[config.mk]
export PLATFORM = asap7
export DESIGN_NAME = bus_controller
export DESIGN_NICKNAME = d
export VERILOG_FILES = /design/src/rtl/proc_pkg.sv /design/src/rtl/bus_controller_dec3to8.sv /design/src/rtl/bus_controller.sv
export SDC_FILE = /design/constraint.sdc
export NUM_CORES = 1
export LEC_CHECK = 0
export ABC_AREA = 1
export BUFFER_PORTS_ARGS = -buffer_cell BUFx2_ASAP7_75t_R
export CAP_MARGIN = 20
export CORE_MARGIN = 1.5
export CORE_UTILIZATION = 46
export CORNER = TC
export DETAILED_ROUTE_END_ITERATION = 10
export GPL_TIMING_DRIVEN = 0
export PLACE_DENSITY = 0.77
export SYNTH_ARGS = -nofsm -noshare
export SYNTH_HDL_FRONTEND = slang
export SYNTH_SLANG_ARGS = --single-unit
[constraint.sdc]
# times in ps, capacitances in fF
create_clock -name Clock -period 230 [get_ports Clock]
set_clock_uncertainty 5 [all_clocks]
set_input_delay 46 -clock Clock [delete_from_list [all_inputs] [get_ports Clock]]
set_output_delay 46 -clock Clock [all_outputs]
set_load 3 [all_outputs]
[src/rtl/proc_pkg.sv]
// Shared definitions for the processor control path: opcodes, step encoding
// and the width of the register select vectors.
package proc_pkg;

    localparam int REG_SEL_W = 8;

    localparam logic [2:0] OP_MV  = 3'b000;
    localparam logic [2:0] OP_MVI = 3'b001;
    localparam logic [2:0] OP_ADD = 3'b010;
    localparam logic [2:0] OP_SUB = 3'b011;

    // Instruction step; the encoding is fixed so T0..T3 read as 00..11
    typedef enum logic [1:0] {
        T0 = 2'b00,
        T1 = 2'b01,
        T2 = 2'b10,
        T3 = 2'b11
    } step_t;

endpackage

[src/rtl/bus_controller_dec3to8.sv]
// 3-to-8 one-hot decoder, MSB-first: index 0 selects bit 7 (R0), index 7
// selects bit 0 (R7). Output is all zeros when the enable is low.
module dec3to8
    import proc_pkg::*;
(
    input  logic [2:0]           idx_i,
    input  logic                 en_i,
    output logic [REG_SEL_W-1:0] onehot_o
);

    localparam logic [REG_SEL_W-1:0] MSB_ONLY = 8'b1000_0000;

    // Shift a single bit down from the MSB by the register index
    always_comb begin
        onehot_o = '0;
        if (en_i) begin
            onehot_o = MSB_ONLY >> idx_i;
        end
    end

endmodule

[src/rtl/bus_controller.sv]
// Control unit for the datapath bus: fetches a 9-bit instruction (III XXX YYY)
// from DIN, steps through T0..T3 and decodes the bus-driver selects and
// register load enables for each step.
module bus_controller
    import proc_pkg::*;
#(
    parameter int DATA_W = 16
) (
    input  logic                 Clock,
    input  logic                 Resetn,
    input  logic                 Run,
    input  logic [DATA_W-1:0]    DIN,
    output logic [REG_SEL_W-1:0] Rout,
    output logic                 Gout,
    output logic                 DINout,
    output logic [REG_SEL_W-1:0] Rin,
    output logic                 Ain,
    output logic                 Gin,
    output logic                 IRin,
    output logic                 AddSub,
    output logic                 Done
);

    step_t       step_q, step_d;
    logic [8:0]  ir_q, ir_d;

    logic [2:0]           opcode;
    logic [2:0]           regX;
    logic [2:0]           regY;
    logic [REG_SEL_W-1:0] xOneHot;
    logic [REG_SEL_W-1:0] yOneHot;
    logic                 unusedDin;

    assign opcode    = ir_q[8:6];
    assign regX      = ir_q[5:3];
    assign regY      = ir_q[2:0];

    // Only the low nine bits of DIN carry an instruction
    assign unusedDin = ^DIN[DATA_W-1:9];

    // Decoders are held off during reset so no select can glitch high
    dec3to8 u_decX (
        .idx_i    (regX),
        .en_i     (Resetn),
        .onehot_o (xOneHot)
    );

    dec3to8 u_decY (
        .idx_i    (regY),
        .en_i     (Resetn),
        .onehot_o (yOneHot)
    );

    // Step register and instruction register; reset aborts any instruction
    always_ff @(posedge Clock or negedge Resetn) begin
        if (!Resetn) begin
            step_q <= T0;
            ir_q   <= '0;
        end else begin
            step_q <= step_d;
            ir_q   <= ir_d;
        end
    end

    // Moore decode of step and IR into selects, enables and the next step
    always_comb begin
        step_d = step_q;
        ir_d   = ir_q;
        Rout   = '0;
        Rin    = '0;
        Gout   = 1'b0;
        DINout = 1'b0;
        Ain    = 1'b0;
        Gin    = 1'b0;
        IRin   = 1'b0;
        AddSub = 1'b0;
        Done   = 1'b0;
        unique case (step_q)
            T0: begin
                IRin = Run & Resetn;
                if (Run) begin
                    ir_d   = DIN[8:0];
                    step_d = T1;
                end
            end
            T1: begin
                case (opcode)
                    OP_MV: begin
                        Rout   = yOneHot;
                        Rin    = xOneHot;
                        Done   = 1'b1;
                        step_d = T0;
                    end
                    OP_MVI: begin
                        DINout = 1'b1;
                        Rin    = xOneHot;
                        Done   = 1'b1;
                        step_d = T0;
                    end
                    OP_ADD, OP_SUB: begin
                        Rout   = xOneHot;
                        Ain    = 1'b1;
                        step_d = T2;
                    end
                    default: begin
                        Done   = 1'b1;
                        step_d = T0;
                    end
                endcase
            end
            T2: begin
                if (opcode == OP_ADD || opcode == OP_SUB) begin
                    Rout   = yOneHot;
                    Gin    = 1'b1;
                    AddSub = (opcode == OP_SUB);
                    step_d = T3;
                end else begin
                    step_d = T0;
                end
            end
            T3: begin
                Gout   = 1'b1;
                Rin    = xOneHot;
                Done   = 1'b1;
                step_d = T0;
            end
            default: begin
                step_d = T0;
            end
        endcase
    end

endmodule

* After elaboration in Yosys (flattened, before gate mapping)
Index checks and enable logic that the tools add are counted.
Operators by class: $lt $le $gt $ge 0, shifts and indexed selects 2, reductions and logical operators 6, equal/unequal tests 7, div/mod/pow operators 0, add/subtract/negate cells 0, bitwise operators 1, multiplexer cells 23, multiply operators 0
Operators with widths (number):
- $pmux W8 S2 | 3
- $mux W8 | 4
- $shr A8 B3 Y8 const A | 2
- $mux W1 | 11
- $pmux W2 S4 | 1
- $eq A3 B2 Y1 const B | 2
- $mux W2 | 3
- $eq A2 B2 Y1 const B | 2
- $reduce_or A2 Y1 | 2
- $eq A3 B1 Y1 const B | 1
- $logic_not A3 Y1 | 1
- $eq A2 B1 Y1 const B | 1
- $logic_not A2 Y1 | 1
- $ne A2 B2 Y1 const B | 1
- $pmux W1 S2 | 1
- $reduce_and A2 Y1 | 1
- $and A1 B1 Y1 | 1
- $logic_or A1 B1 Y1 | 1
Word-level totals: memory bits (writable) 0, latch bits 0, register bits after elaboration 11, bits in read-only memories 0, input port bits 19, memories kept 0, output and inout port bits 23, word-level logic and storage cells 41

* Longest topological paths before layout
Gate-level depths: netlist (run 1).
word-level depth 4, depth in mapped cells 6, depth with buffers taken out 5

* Modules after synthesis
A second synthesis (run 1) with hierarchy kept.
Second synthesis, totals: cells, all modules 148, area, all modules 16.446 um2
Modules (own cells, without submodules):
- bus_controller | cells each 114, area an instance 12.976 um2, times used 1
- dec3to8 | cells each 17, area an instance 1.735 um2, times used 2

* Least setup slack after synthesis (run 1)
OpenSTA, ideal clock, no wires.
kind flip-flop to output port, start point register step_q[0], end point output Rout[0], arrival time 204.2 ps, path slack -25.2 ps, path buffers 0, data required time 179.0 ps, stages on the path, launching flop included 6, path through DFFASRHQNx1 INVx3 NAND2x2 NOR2x1 OAI21x1 NAND2x1
Between the ends: word-level cells in the longest chain between the ends 2
Ends and longest elaborated chain:
- from (decl) | RTL line bus_controller.sv:24 | step_t step_q, step_d;
- from (signal assigned) | RTL line bus_controller.sv:60 | step_q <= step_d;
- $eq A2 B2 Y1 / $eq A2 B1 Y1 (equally long branches) | RTL line bus_controller.sv:78 | unique case (step_q)
- $pmux W8 S2 * | RTL line bus_controller.sv:78
- to (decl) | RTL line bus_controller.sv:13 | output logic [REG_SEL_W-1:0] Rout,
Every way passes the cells marked *; elsewhere a longest branch is shown, timed or not.

* Worst setup path in the final report (run 1)
start point register step_q[0], end point output Rout[2]
The elaborated chain is that of the path after synthesis.

==> results of run 1 <==
## per-layer routing
metal	up-vias	share of wire, %	track usage [%]	wire, microns
M3	74	53	13.30	191
M1	535	-	-	-
M2	672	34	11.36	123
M4	16	10	2.340	37
M5	0	2.8	1.914	10
M7	-	0	0	0
M6	0	0	0	0
## layout by cell type (no fill, tap or decap), types with 2 or more instances in the layout
cell type    Yosys  layout
NAND2x1         34      33
INVx1           25      25
BUFx3            0      22
BUFx2            2      17
OAI21x1         17      17
NOR2x1          23      16
BUFx6f           1      16
NOR2x2           2      11
DFFASRHQNx1     11      11
TIEHIx1          1      11
NAND2x2          4       5
AO21x1           2       2
AND3x1           2       2
AND4x1           2       2
INVx4            2       2
AND4x2           2       2
## repair_timing
action,in CTS,in global routing
cloned,2,0
setup buffers,13,0
resized for setup,36,7
endpoints found under the setup margin,31,32
hold buffers,1,0
endpoints found under the hold margin,11,0
pin swaps,23,2
## worst max path at each step
stage | startpoint | to | slack (ps)
finish | step_q[0]$_DFFE_PN0P_ | Rout[2] | -71
detailed placement | Resetn | Rout[0] | -48
floorplan | step_q[0]$_DFFE_PN0P_ | Rout[0] | -19
global route | ir_q[8]$_DFFE_PN0P_ | Rout[1] | -79
global placement | Resetn | Rout[0] | -48
CTS | ir_q[8]$_DFFE_PN0P_ | Rout[2] | -70
## final cells by class
class | count | area, sq um | share of cell area, %
Multi-Input combinational cell | 96 | 10.12 | 43.92
Timing Repair Buffer | 48 | 4.841 | 21.01
Buffer | 4 | 0.6269 | 2.722
Inverter | 28 | 1.341 | 5.823
Tie cell | 11 | 0.4811 | 2.089
Clock buffer | 4 | 0.2916 | 1.266
Sequential cell | 11 | 4.170 | 18.10
Tap cell | 40 | 1.166 | 5.063
## metrics by stage
step / total power, mW / cells / hold slack (ps) / instance area [sq um] / setup WS [ps]
2_1_floorplan: 0.3035 / 148 / 19.84 / 16.15 / -18.59
3_3_place_gp: 0.3315 / 222 / 45.51 / 19.80 / -48.20
3_5_place_dp: 0.3355 / 222 / 45.47 / 19.80 / -48.47
4_1_cts: 0.4305 / 242 / 16.19 / 22.63 / -70.19
5_1_grt: 0.4546 / 242 / 15.60 / 23.04 / -79.26
6_report: 0.4387 / 242 / 15.35 / 23.04 / -71.38
## worst register-to-register path, stage delays in order (launching register included)
cell	delay, ps
DFFASRHQNx1	82
INVx3	17
BUFx3	23
OR3x1	29
BUFx6f	22
BUFx6f	22
NAND2x1	14
OAI21x1	14
## registers in the layout, indices dropped and copies added (netlist names)
signal	flops
ir_q	9
step_q	2
## cell families after synthesis
kind of cell           after synthesis
other                                1
flip-flops                          11
AND/OR/NAND/NOR                     73
AO/OA/AOI/OAI                       21
buffers and inverters               32
## power breakdown
group | internal (mW) | total (mW) | switching (mW)
sequential | 0.0845 | 0.113 | 0.0282
combinational | 0.118 | 0.290 | 0.172
clock | 0.0176 | 0.0359 | 0.0183
total | 0.220 | 0.439 | 0.219
## synthesized netlist by cell type (2+ instances only)
library cell   n
NOR2x2         2
AO21x1         2
AND4x2         2
INVx1         25
AND3x1         2
AND4x1         2
NAND2x2        4
INVx4          2
OAI21x1       17
NOR2x1        23
NAND2x1       34
DFFASRHQNx1   11
BUFx2          2
==> run_results.csv, run 1 <==
group,metric,value,unit
synthesis,async_reset_ff_share,100.0,%
worst_setup_path,crit_type,"flop to output pin",
placement,port-buffer-count,34,
layout,drive_above_1_share,39.11,%
route,route.vias.total,1297,
pwr,p_per_area,19040,nW/um^2
synthesis,synth-compound-area-share,15.42,%
cts,root_buffer,"BUFx2",
pwr,leakage,20.88,nW
worst_setup_path,cp_cell_sequence,"INVx3 -> NAND2x2 -> NOR2x2 -> OAI21x1 -> NAND2x1 -> BUFx3",
floorplan,rows,20,
floorplan,start_util,49.86,%
synthesis,ys_ff_latch,11,
cts,cts.path.max_buffers,2,
synthesis,synth_cells,138,
sta,max_slew.worst_pin.slew,61.41,ps
worst_setup_path,cp.buffers_inverters,2,
synthesis,yosysTopAreaCellShare,27.06,%
route,drc,0,
global_routing,grt_max_degree,12,
sta,hold_violations,0,
synthesis,synth_area_leaders,"DFFASRHQNx1 (27%), NAND2x1 (19%), NOR2x1 (13%)",
route,routed_wl,363,microns
cts,cts.clk_slew.worst_paths,20,ps
sta,rsz0062_at_grt,"yes",
placement,globalplace.congestion,0.4891,
synthesis,yosys.area_share.adder,0,%
worst_setup_path,slowest_stage,"DFFASRHQNx1",
pwr,irDropWorstVdd,0.01154,V
synthesis,ys_types,23,
sta,final_max_slew_viol_count,0,
synthesis,yosysSeqAreaShare,27.06,%
cts,htreeDepth,1,
flow_run,cap_violations,0,
sta,max_freq,3.318,GHz
synthesis,syn_area_per_cell,0.1117,sq um
worst_setup_path,timing.critical_path.arrival,250,ps
status,violations,"negative setup slack",
cts,cts_tree,"built",
layout,synthToLayoutAreaGrowth,49.48,%
worst_setup_path,crit_required,179,ps
global_routing,grt_pass1_wl,607,microns
route,drt_iter0_drc,5,
sta,setup_ws,-71.38,ps
route,via_per_inst,5.360,
floorplan,ios,42,
synthesis,synthSimpleGateAreaFrac,44.94,%
sta,setup_viol,31,
worst_setup_path,rr_startpoint,"step_q[0]$_DFFE_PN0P_",
cts,cts_sinks,11,
route,dr.pass1.iters,2,
worst_setup_path,crit_path_max_fanout,8,
layout,post-route-util,74.53,%
layout,nFillCells,157,
global_routing,grt_pass1_vias,1325,
worst_setup_path,critPathLaunchType,"flop",
floorplan,die_height,8.788,microns
cts,cts_buffers,3,
layout,n_antenna_cell,0,
global_routing,grt_usage,5.985,%
synthesis,ys.flop_type,"DFFASRHQNx1",
sta,fin_setup_tns,-1337,ps
cts,clk_latency,40,ps
worst_setup_path,path_depth,6,
worst_setup_path,crit_path_end_kind,"output pin",
synthesis,synth_top_cell_by_area,"DFFASRHQNx1",
worst_setup_path,cp_top_family,"flip-flops",
worst_hold_path,hold_path_class,"input port to asynchronous set/reset pin",
synthesis,synth_comb_area_leader,"simple AND/OR/NAND/NOR gates",
worst_setup_path,regToRegEndpoint,"ir_q[0]$_DFFE_PN0P_",
sta,relSlewSlack,80.81,%
layout,nets,222,
floorplan,dieArea,77.23,sq um
floorplan,core_area,30.91,sq um
synthesis,synth-xor-area-share,0,%
worst_setup_path,rrSetupSlack,-3,ps
worst_setup_path,cpPeakStageDelay,82,ps
status,status,"finished with violations",
sta,post-route-period-util,131.0,%
floorplan,die_w,8.788,microns
synthesis,syn_area,15.41,sq um
sta,fin_crit,301.4,ps
route,avgRoutedWirePerCell,1.500,microns
placement,place_hpwl,267,microns
global_routing,gr-total-overflow,0,
worst_setup_path,rr_worst_depth,7,
route,ant_nets,0,
synthesis,ys_warn_count,1,
Power figures use the tool's default switching activity.
==> run 2: changes to the inputs <==
--- a/config.mk
+++ b/config.mk
@@ -14,6 +14,7 @@
 export DETAILED_ROUTE_END_ITERATION = 10
 export GPL_TIMING_DRIVEN = 0
 export PLACE_DENSITY = 0.77
+export SETUP_SLACK_MARGIN = 10.0
 export SYNTH_ARGS = -nofsm -noshare
 export SYNTH_HDL_FRONTEND = slang
 export SYNTH_SLANG_ARGS = --single-unit
==> run_results.csv, run 2 (same netlist as run 1, synthesis figures left out) <==
group,metric,value,unit
floorplan,die_w,8.788,microns
pwr,power_switching,0.2346,mW
worst_setup_path,crit_type,"flop to output pin",
route,route.m3.wl,189,microns
cts,root_buffer,"BUFx2",
status,status,"finished with violations",
global_routing,gr-total-overflow,0,
global_routing,grt_max_degree,12,
worst_setup_path,cpPeakStageDelay,78,ps
worst_setup_path,cp_cell_sequence,"INVx4 -> NAND2x2 -> NOR2x2 -> OAI21x1 -> NAND2x1 -> BUFx3",
route,route.vias.total,1334,
cts,cts_buffers,3,
pwr,leakage,23.60,nW
worst_setup_path,slowest_stage,"DFFASRHQNx1",
floorplan,ios,42,
pwr,pwr-share-seq,23.8,%
floorplan,rows,20,
pwr,comb_power_share,68.6,%
status,violations,"negative setup slack",
layout,drive_above_1_share,43.33,%
sta,rsz0062_at_grt,"yes",
global_routing,grt_pass1_wl,590,microns
sta,fin_crit,305.9,ps
layout,final_common_cell,"NAND2x1",
floorplan,dieArea,77.23,sq um
route,via_per_inst,5.336,
placement,globalplace.congestion,0.4819,
worst_setup_path,timing.critical_path.arrival,255,ps
layout,n_antenna_cell,0,
worst_setup_path,crit_path_end_kind,"output pin",
cts,cts_tree,"built",
layout,nets,230,
route,dr.pass1.iters,2,
sta,hold_ws,16.26,ps
sta,setup_ws,-75.87,ps
pwr,switching_share,49.32,%
placement,port-buffer-count,34,
worst_hold_path,hold_path_class,"input port to asynchronous set/reset pin",
cts,cts.clk_slew.worst_paths,21,ps
route,routed_wl,378,microns
placement,dp.cells,222,
pwr,p_clk_share,7.6,%
layout,top_register,"ir_q",
layout,stdcell_count,250,
sta,relSlewSlack,80.22,%
layout,mostFrequentLayoutCells,"NAND2x1 (34), INVx1 (25), BUFx3 (24), BUFx6f (23), OAI21x1 (17)",
placement,placed_area,20.15,sq um
route,drc,0,
pwr,internal_power,0.2411,mW
global_routing,grt_pass1_vias,1219,
route,drt_iter0_drc,28,
cts,cts.path.max_buffers,2,
worst_setup_path,crit_path_max_fanout,7,
cts,cts_sinks,11,
placement,place_hpwl,260.8,microns
sta,final_max_slew_viol_count,0,
sta,max_slew.worst_pin.slew,63.29,ps
sta,post-route-period-util,133.0,%
pwr,irDropWorstVdd,0.01425,V
sta,hold_violations,0,
pwr,p_per_area,19350,nW/um^2
route,dr_wl_m4,30,microns
route,wl_m2,146,microns
worst_setup_path,crit_required,179,ps
cts,htreeDepth,1,
layout,reg_top3,"ir_q: 9 flops, step_q: 2 flops",
global_routing,grt_usage,5.809,%
route,avgRoutedWirePerCell,1.512,microns
cts,clk_latency,40,ps
layout,synthToLayoutAreaGrowth,59.51,%
floorplan,die_height,8.788,microns
flow_run,cap_violations,0,
sta,max_freq,3.269,GHz
sta,setup_viol,23,
floorplan,core_area,30.91,sq um
layout,fin_area,24.58,sq um
route,ant_nets,0,
floorplan,start_util,49.86,%
worst_setup_path,critPathLaunchType,"flop",
layout,largest_reg_flops,9,
[run 2: cell count changes in the layout (fill, tap and decap cells not counted), moves of 2 or more]
cell,delta
BUFx6f,+7
NOR2x1,-3
NOR2x2,+3
BUFx3,+2
[run 2: through the flow]
step	setup TNS (ps)	worst slack (ps)	util (%)	total power [mW]
floorplan	-158.5	-18.57	-	0.3114
global placement	-740.8	-47.47	65.19	0.3396
detailed placement	-784.7	-48.69	65.19	0.3426
CTS	-1316	-73.02	75.00	0.4362
global route	-1569	-86.57	79.53	0.4917
finish	-1379	-75.87	79.53	0.4757
[run 2: what timing repair did]
item,4_1_cts,5_1_grt
gates resized for setup,45,6
pin swaps,24,5
hold buffers,1,0
endpoints found under the hold margin,11,0
cloned,2,0
setup buffers,9,12
endpoints found under the setup margin,32,29
[run 2: power by group through the flow]
stage,combinational (mW),clock (mW),sequential (mW)
3_5_place_dp,0.220,0,0.122
2_1_floorplan,0.192,0,0.119
3_3_place_gp,0.218,0,0.121
4_1_cts,0.288,0.0367,0.111
6_report,0.326,0.0363,0.113
5_1_grt,0.338,0.0386,0.115
[run 2: final cells by class]
| cell class | count | area, sq um |
|---|---|---|
| plain buffers | 4 | 0.6415 |
| clock buffers | 4 | 0.2916 |
| fillers | 146 | 6.328 |
| inverters | 28 | 1.341 |
| multi-input cells | 96 | 10.54 |
| flip-flops and latches | 11 | 4.170 |
| well taps | 40 | 1.166 |
| tie cells | 11 | 0.4811 |
| repair buffers | 56 | 5.949 |
[run 2: critical path: cells and delay by family (launching register included)]
family                 cells  cell delay (ps)
buffers and inverters      2               35
flip-flops                 1               78
AND/OR/NAND/NOR            3               76
AO/OA/AOI/OAI              1               22
[run 2: path summary, 6_finish.rpt]
path / depth (start not counted) / start / endpoint / slack [ps]
max: 6 / ir_q[7]$_DFFE_PN0P_ / Rout[7] / -76
min: 2 / Resetn / ir_q[0]$_DFFE_PN0P_ / 16
max reg2reg: 6 / step_q[0]$_DFFE_PN0P_ / ir_q[0]$_DFFE_PN0P_ / 18
min reg2reg: 3 / ir_q[2]$_DFFE_PN0P_ / ir_q[2]$_DFFE_PN0P_ / 78
max in group asynchronous: 2 / Resetn / ir_q[6]$_DFFE_PN0P_ / 186
min in group Clock: 3 / DIN[5] / ir_q[5]$_DFFE_PN0P_ / 16
[run 2: metal layers]
metal / global-route usage (%) / vias up / share of wire, %
M7: 0 / - / 0
M6: 0 / 0 / 0
M3: 11.44 / 67 / 50
M2: 13.00 / 701 / 39
M4: 1.596 / 16 / 7.9
M1: - / 550 / -
M5: 2.242 / 0 / 3.2
==> run 3: changes to the inputs <==
--- a/config.mk
+++ b/config.mk
@@ -8,6 +8,7 @@
 export ABC_AREA = 1
 export BUFFER_PORTS_ARGS = -buffer_cell BUFx2_ASAP7_75t_R
 export CAP_MARGIN = 20
+export CORE_ASPECT_RATIO = 1.5
 export CORE_MARGIN = 1.5
 export CORE_UTILIZATION = 46
 export CORNER = TC
==> run_results.csv, run 3 (same netlist as run 1, synthesis figures left out) <==
group,metric,value,unit
sta,max_freq,3.290,GHz
layout,nets,231,
route,route.vias.total,1352,
sta,final_max_slew_viol_count,0,
global_routing,grt_pass1_vias,1293,
status,status,"finished with violations",
pwr,p_per_area,19700,nW/um^2
sta,setup_viol,23,
floorplan,dieArea,77.93,sq um
floorplan,core_area,31.71,sq um
worst_setup_path,cp_top_family,"simple AND/OR/NAND/NOR gates",
layout,nFillCells,155,
pwr,p_total,0.5064,mW
pwr,switching_share,48.73,%
route,dr_wl_m4,37,microns
placement,port-buffer-count,34,
pwr,pwr-share-seq,22.9,%
sta,rsz0062_at_grt,"yes",
flow_run,cap_violations,0,
worst_setup_path,path_common_cell,"NAND2x1",
worst_setup_path,crit_type,"flop to output pin",
worst_setup_path,crit_path_end_kind,"output pin",
worst_setup_path,cp.buffers_inverters,1,
layout,mostFrequentLayoutCells,"NAND2x1 (27), INVx1 (25), BUFx3 (23), BUFx6f (21)",
cts,cts.clk_slew.worst_paths,20,ps
pwr,leakage,24.66,nW
pwr,p_clk_share,7.0,%
sta,hold_ws,16.85,ps
cts,cts_buffers,3,
layout,post-route-util,81.06,%
route,highest_layer,"M5",
pwr,power_switching,0.2468,mW
floorplan,start_util,48.60,%
route,route.m3.wl,222,microns
cts,cts_tree,"built",
worst_setup_path,crit_path_max_fanout,7,
layout,drive_above_1_share,46.45,%
worst_hold_path,hold_path_class,"input port to flop",
worst_setup_path,cpPeakStageDelay,78,ps
route,routed_wl,396,microns
route,ant_nets,0,
status,violations,"negative setup slack",
pwr,irDropWorstVdd,0.007288,V
layout,n_antenna_cell,0,
route,via_per_inst,5.180,
global_routing,grt_max_degree,12,
cts,cts_sinks,11,
sta,fin_crit,304.0,ps
sta,relSlewSlack,79.91,%
cts,htreeDepth,1,
floorplan,die_w,7.725,microns
sta,post-route-period-util,132.2,%
route,wl_m2,120,microns
layout,reg_top3,"ir_q: 9 flops, step_q: 2 flops",
worst_setup_path,cp_cell_sequence,"NAND2x2 -> NOR2x2 -> NAND2x1 -> NAND2x1 -> BUFx3",
cts,root_buffer,"BUFx2",
worst_setup_path,slowest_stage,"DFFASRHQNx1",
worst_setup_path,timing.critical_path.arrival,253,ps
global_routing,grt_pass1_wl,580,microns
layout,top_register,"ir_q",
pwr,comb_power_share,70.1,%
worst_setup_path,crit_required,179,ps
global_routing,gr-total-overflow,0,
cts,cts.path.max_buffers,2,
worst_setup_path,critPathLaunchType,"flop",
layout,synthToLayoutAreaGrowth,66.79,%
sta,max_slew.worst_pin.slew,64.30,ps
route,drt_iter0_drc,22,
pwr,internal_power,0.2596,mW
floorplan,rows,25,
placement,globalplace.congestion,0.4811,
floorplan,die_height,10.09,microns
route,avgRoutedWirePerCell,1.517,microns
route,drc,0,
placement,place_hpwl,266.2,microns
sta,hold_violations,0,
global_routing,grt_usage,5.816,%
layout,final_common_cell,"NAND2x1",
layout,largest_reg_flops,9,
cts,clk_latency,39,ps
route,dr.pass1.iters,3,
sta,setup_ws,-73.96,ps
floorplan,ios,42,
[run 3: cell types whose count changed in the layout (fill, tap and decap cells not counted), sizes merged]
| cell | before | now |
|---|---|---|
| BUF | 64 | 65 |
[run 3: worst paths after layout]
| check | from | end | slack, ps | depth (start not counted) |
|---|---|---|---|---|
| max | ir_q[8]$_DFFE_PN0P_ | Rout[0] | -74 | 5 |
| min | DIN[2] | ir_q[2]$_DFFE_PN0P_ | 17 | 3 |
| max reg2reg | step_q[1]$_DFFE_PN0P_ | ir_q[0]$_DFFE_PN0P_ | 1 | 6 |
| min reg2reg | ir_q[2]$_DFFE_PN0P_ | ir_q[2]$_DFFE_PN0P_ | 79 | 3 |
| max in group asynchronous | Resetn | ir_q[0]$_DFFE_PN0P_ | 185 | 2 |
| min in group asynchronous | Resetn | step_q[0]$_DFFE_PN0P_ | 17 | 2 |
[run 3: power by group through the flow]
stage / Clock, mW / Combinational, mW / Sequential (mW)
finish: 0.0356 / 0.355 / 0.116
CTS: 0.0361 / 0.289 / 0.113
detailed placement: 0 / 0.220 / 0.122
global route: 0.0379 / 0.367 / 0.117
floorplan: 0 / 0.192 / 0.119
global placement: 0 / 0.217 / 0.121
[run 3: metal layers]
layer | vias to the layer above | track usage, %
M1 | 552 | -
M2 | 714 | 10.13
M3 | 71 | 13.87
M4 | 15 | 1.819
M5 | 0 | 1.926
M6 | 0 | 0
M7 | - | 0
[run 3: final cells by class]
cell class              instances  area (sq um)  share of cell area [%]
multi-input cells              96         10.89                   42.37
repair buffers                 57         6.444                   25.07
flip-flops and latches         11         4.170                   16.22
well taps                      50         1.458                   5.672
inverters                      28         1.341                   5.218
plain buffers                   4        0.6269                   2.439
tie cells                      11        0.4811                   1.872
clock buffers                   4        0.2916                   1.134
[run 3: worst register-to-register path: stages, from the launching register on]
cell and delay [ps]:
DFFASRHQNx1 79, BUFx6f 28, INVx4 8, OR3x1 31
BUFx6f 24, BUFx12f 26, OAI21x1 12
[run 3: repair_timing]
action	4_1_cts	5_1_grt
setup buffers	12	9
pin swaps	14	12
cloned	2	1
setup endpoints to repair	32	33
hold buffers	1	0
resized for setup	42	18
endpoints found under the hold margin	11	0
[run 3: per-stage QoR]
step                TNS (ps)  setup slack (ps)  instances  area (sq um)
finish                 -1456            -73.96        261         25.70
global route           -1666            -84.05        261         25.70
CTS                    -1394            -75.21        251         23.63
detailed placement    -766.5            -48.32        232         20.44
global placement      -738.4            -47.06        232         20.44
floorplan             -158.5            -18.57        148         16.50
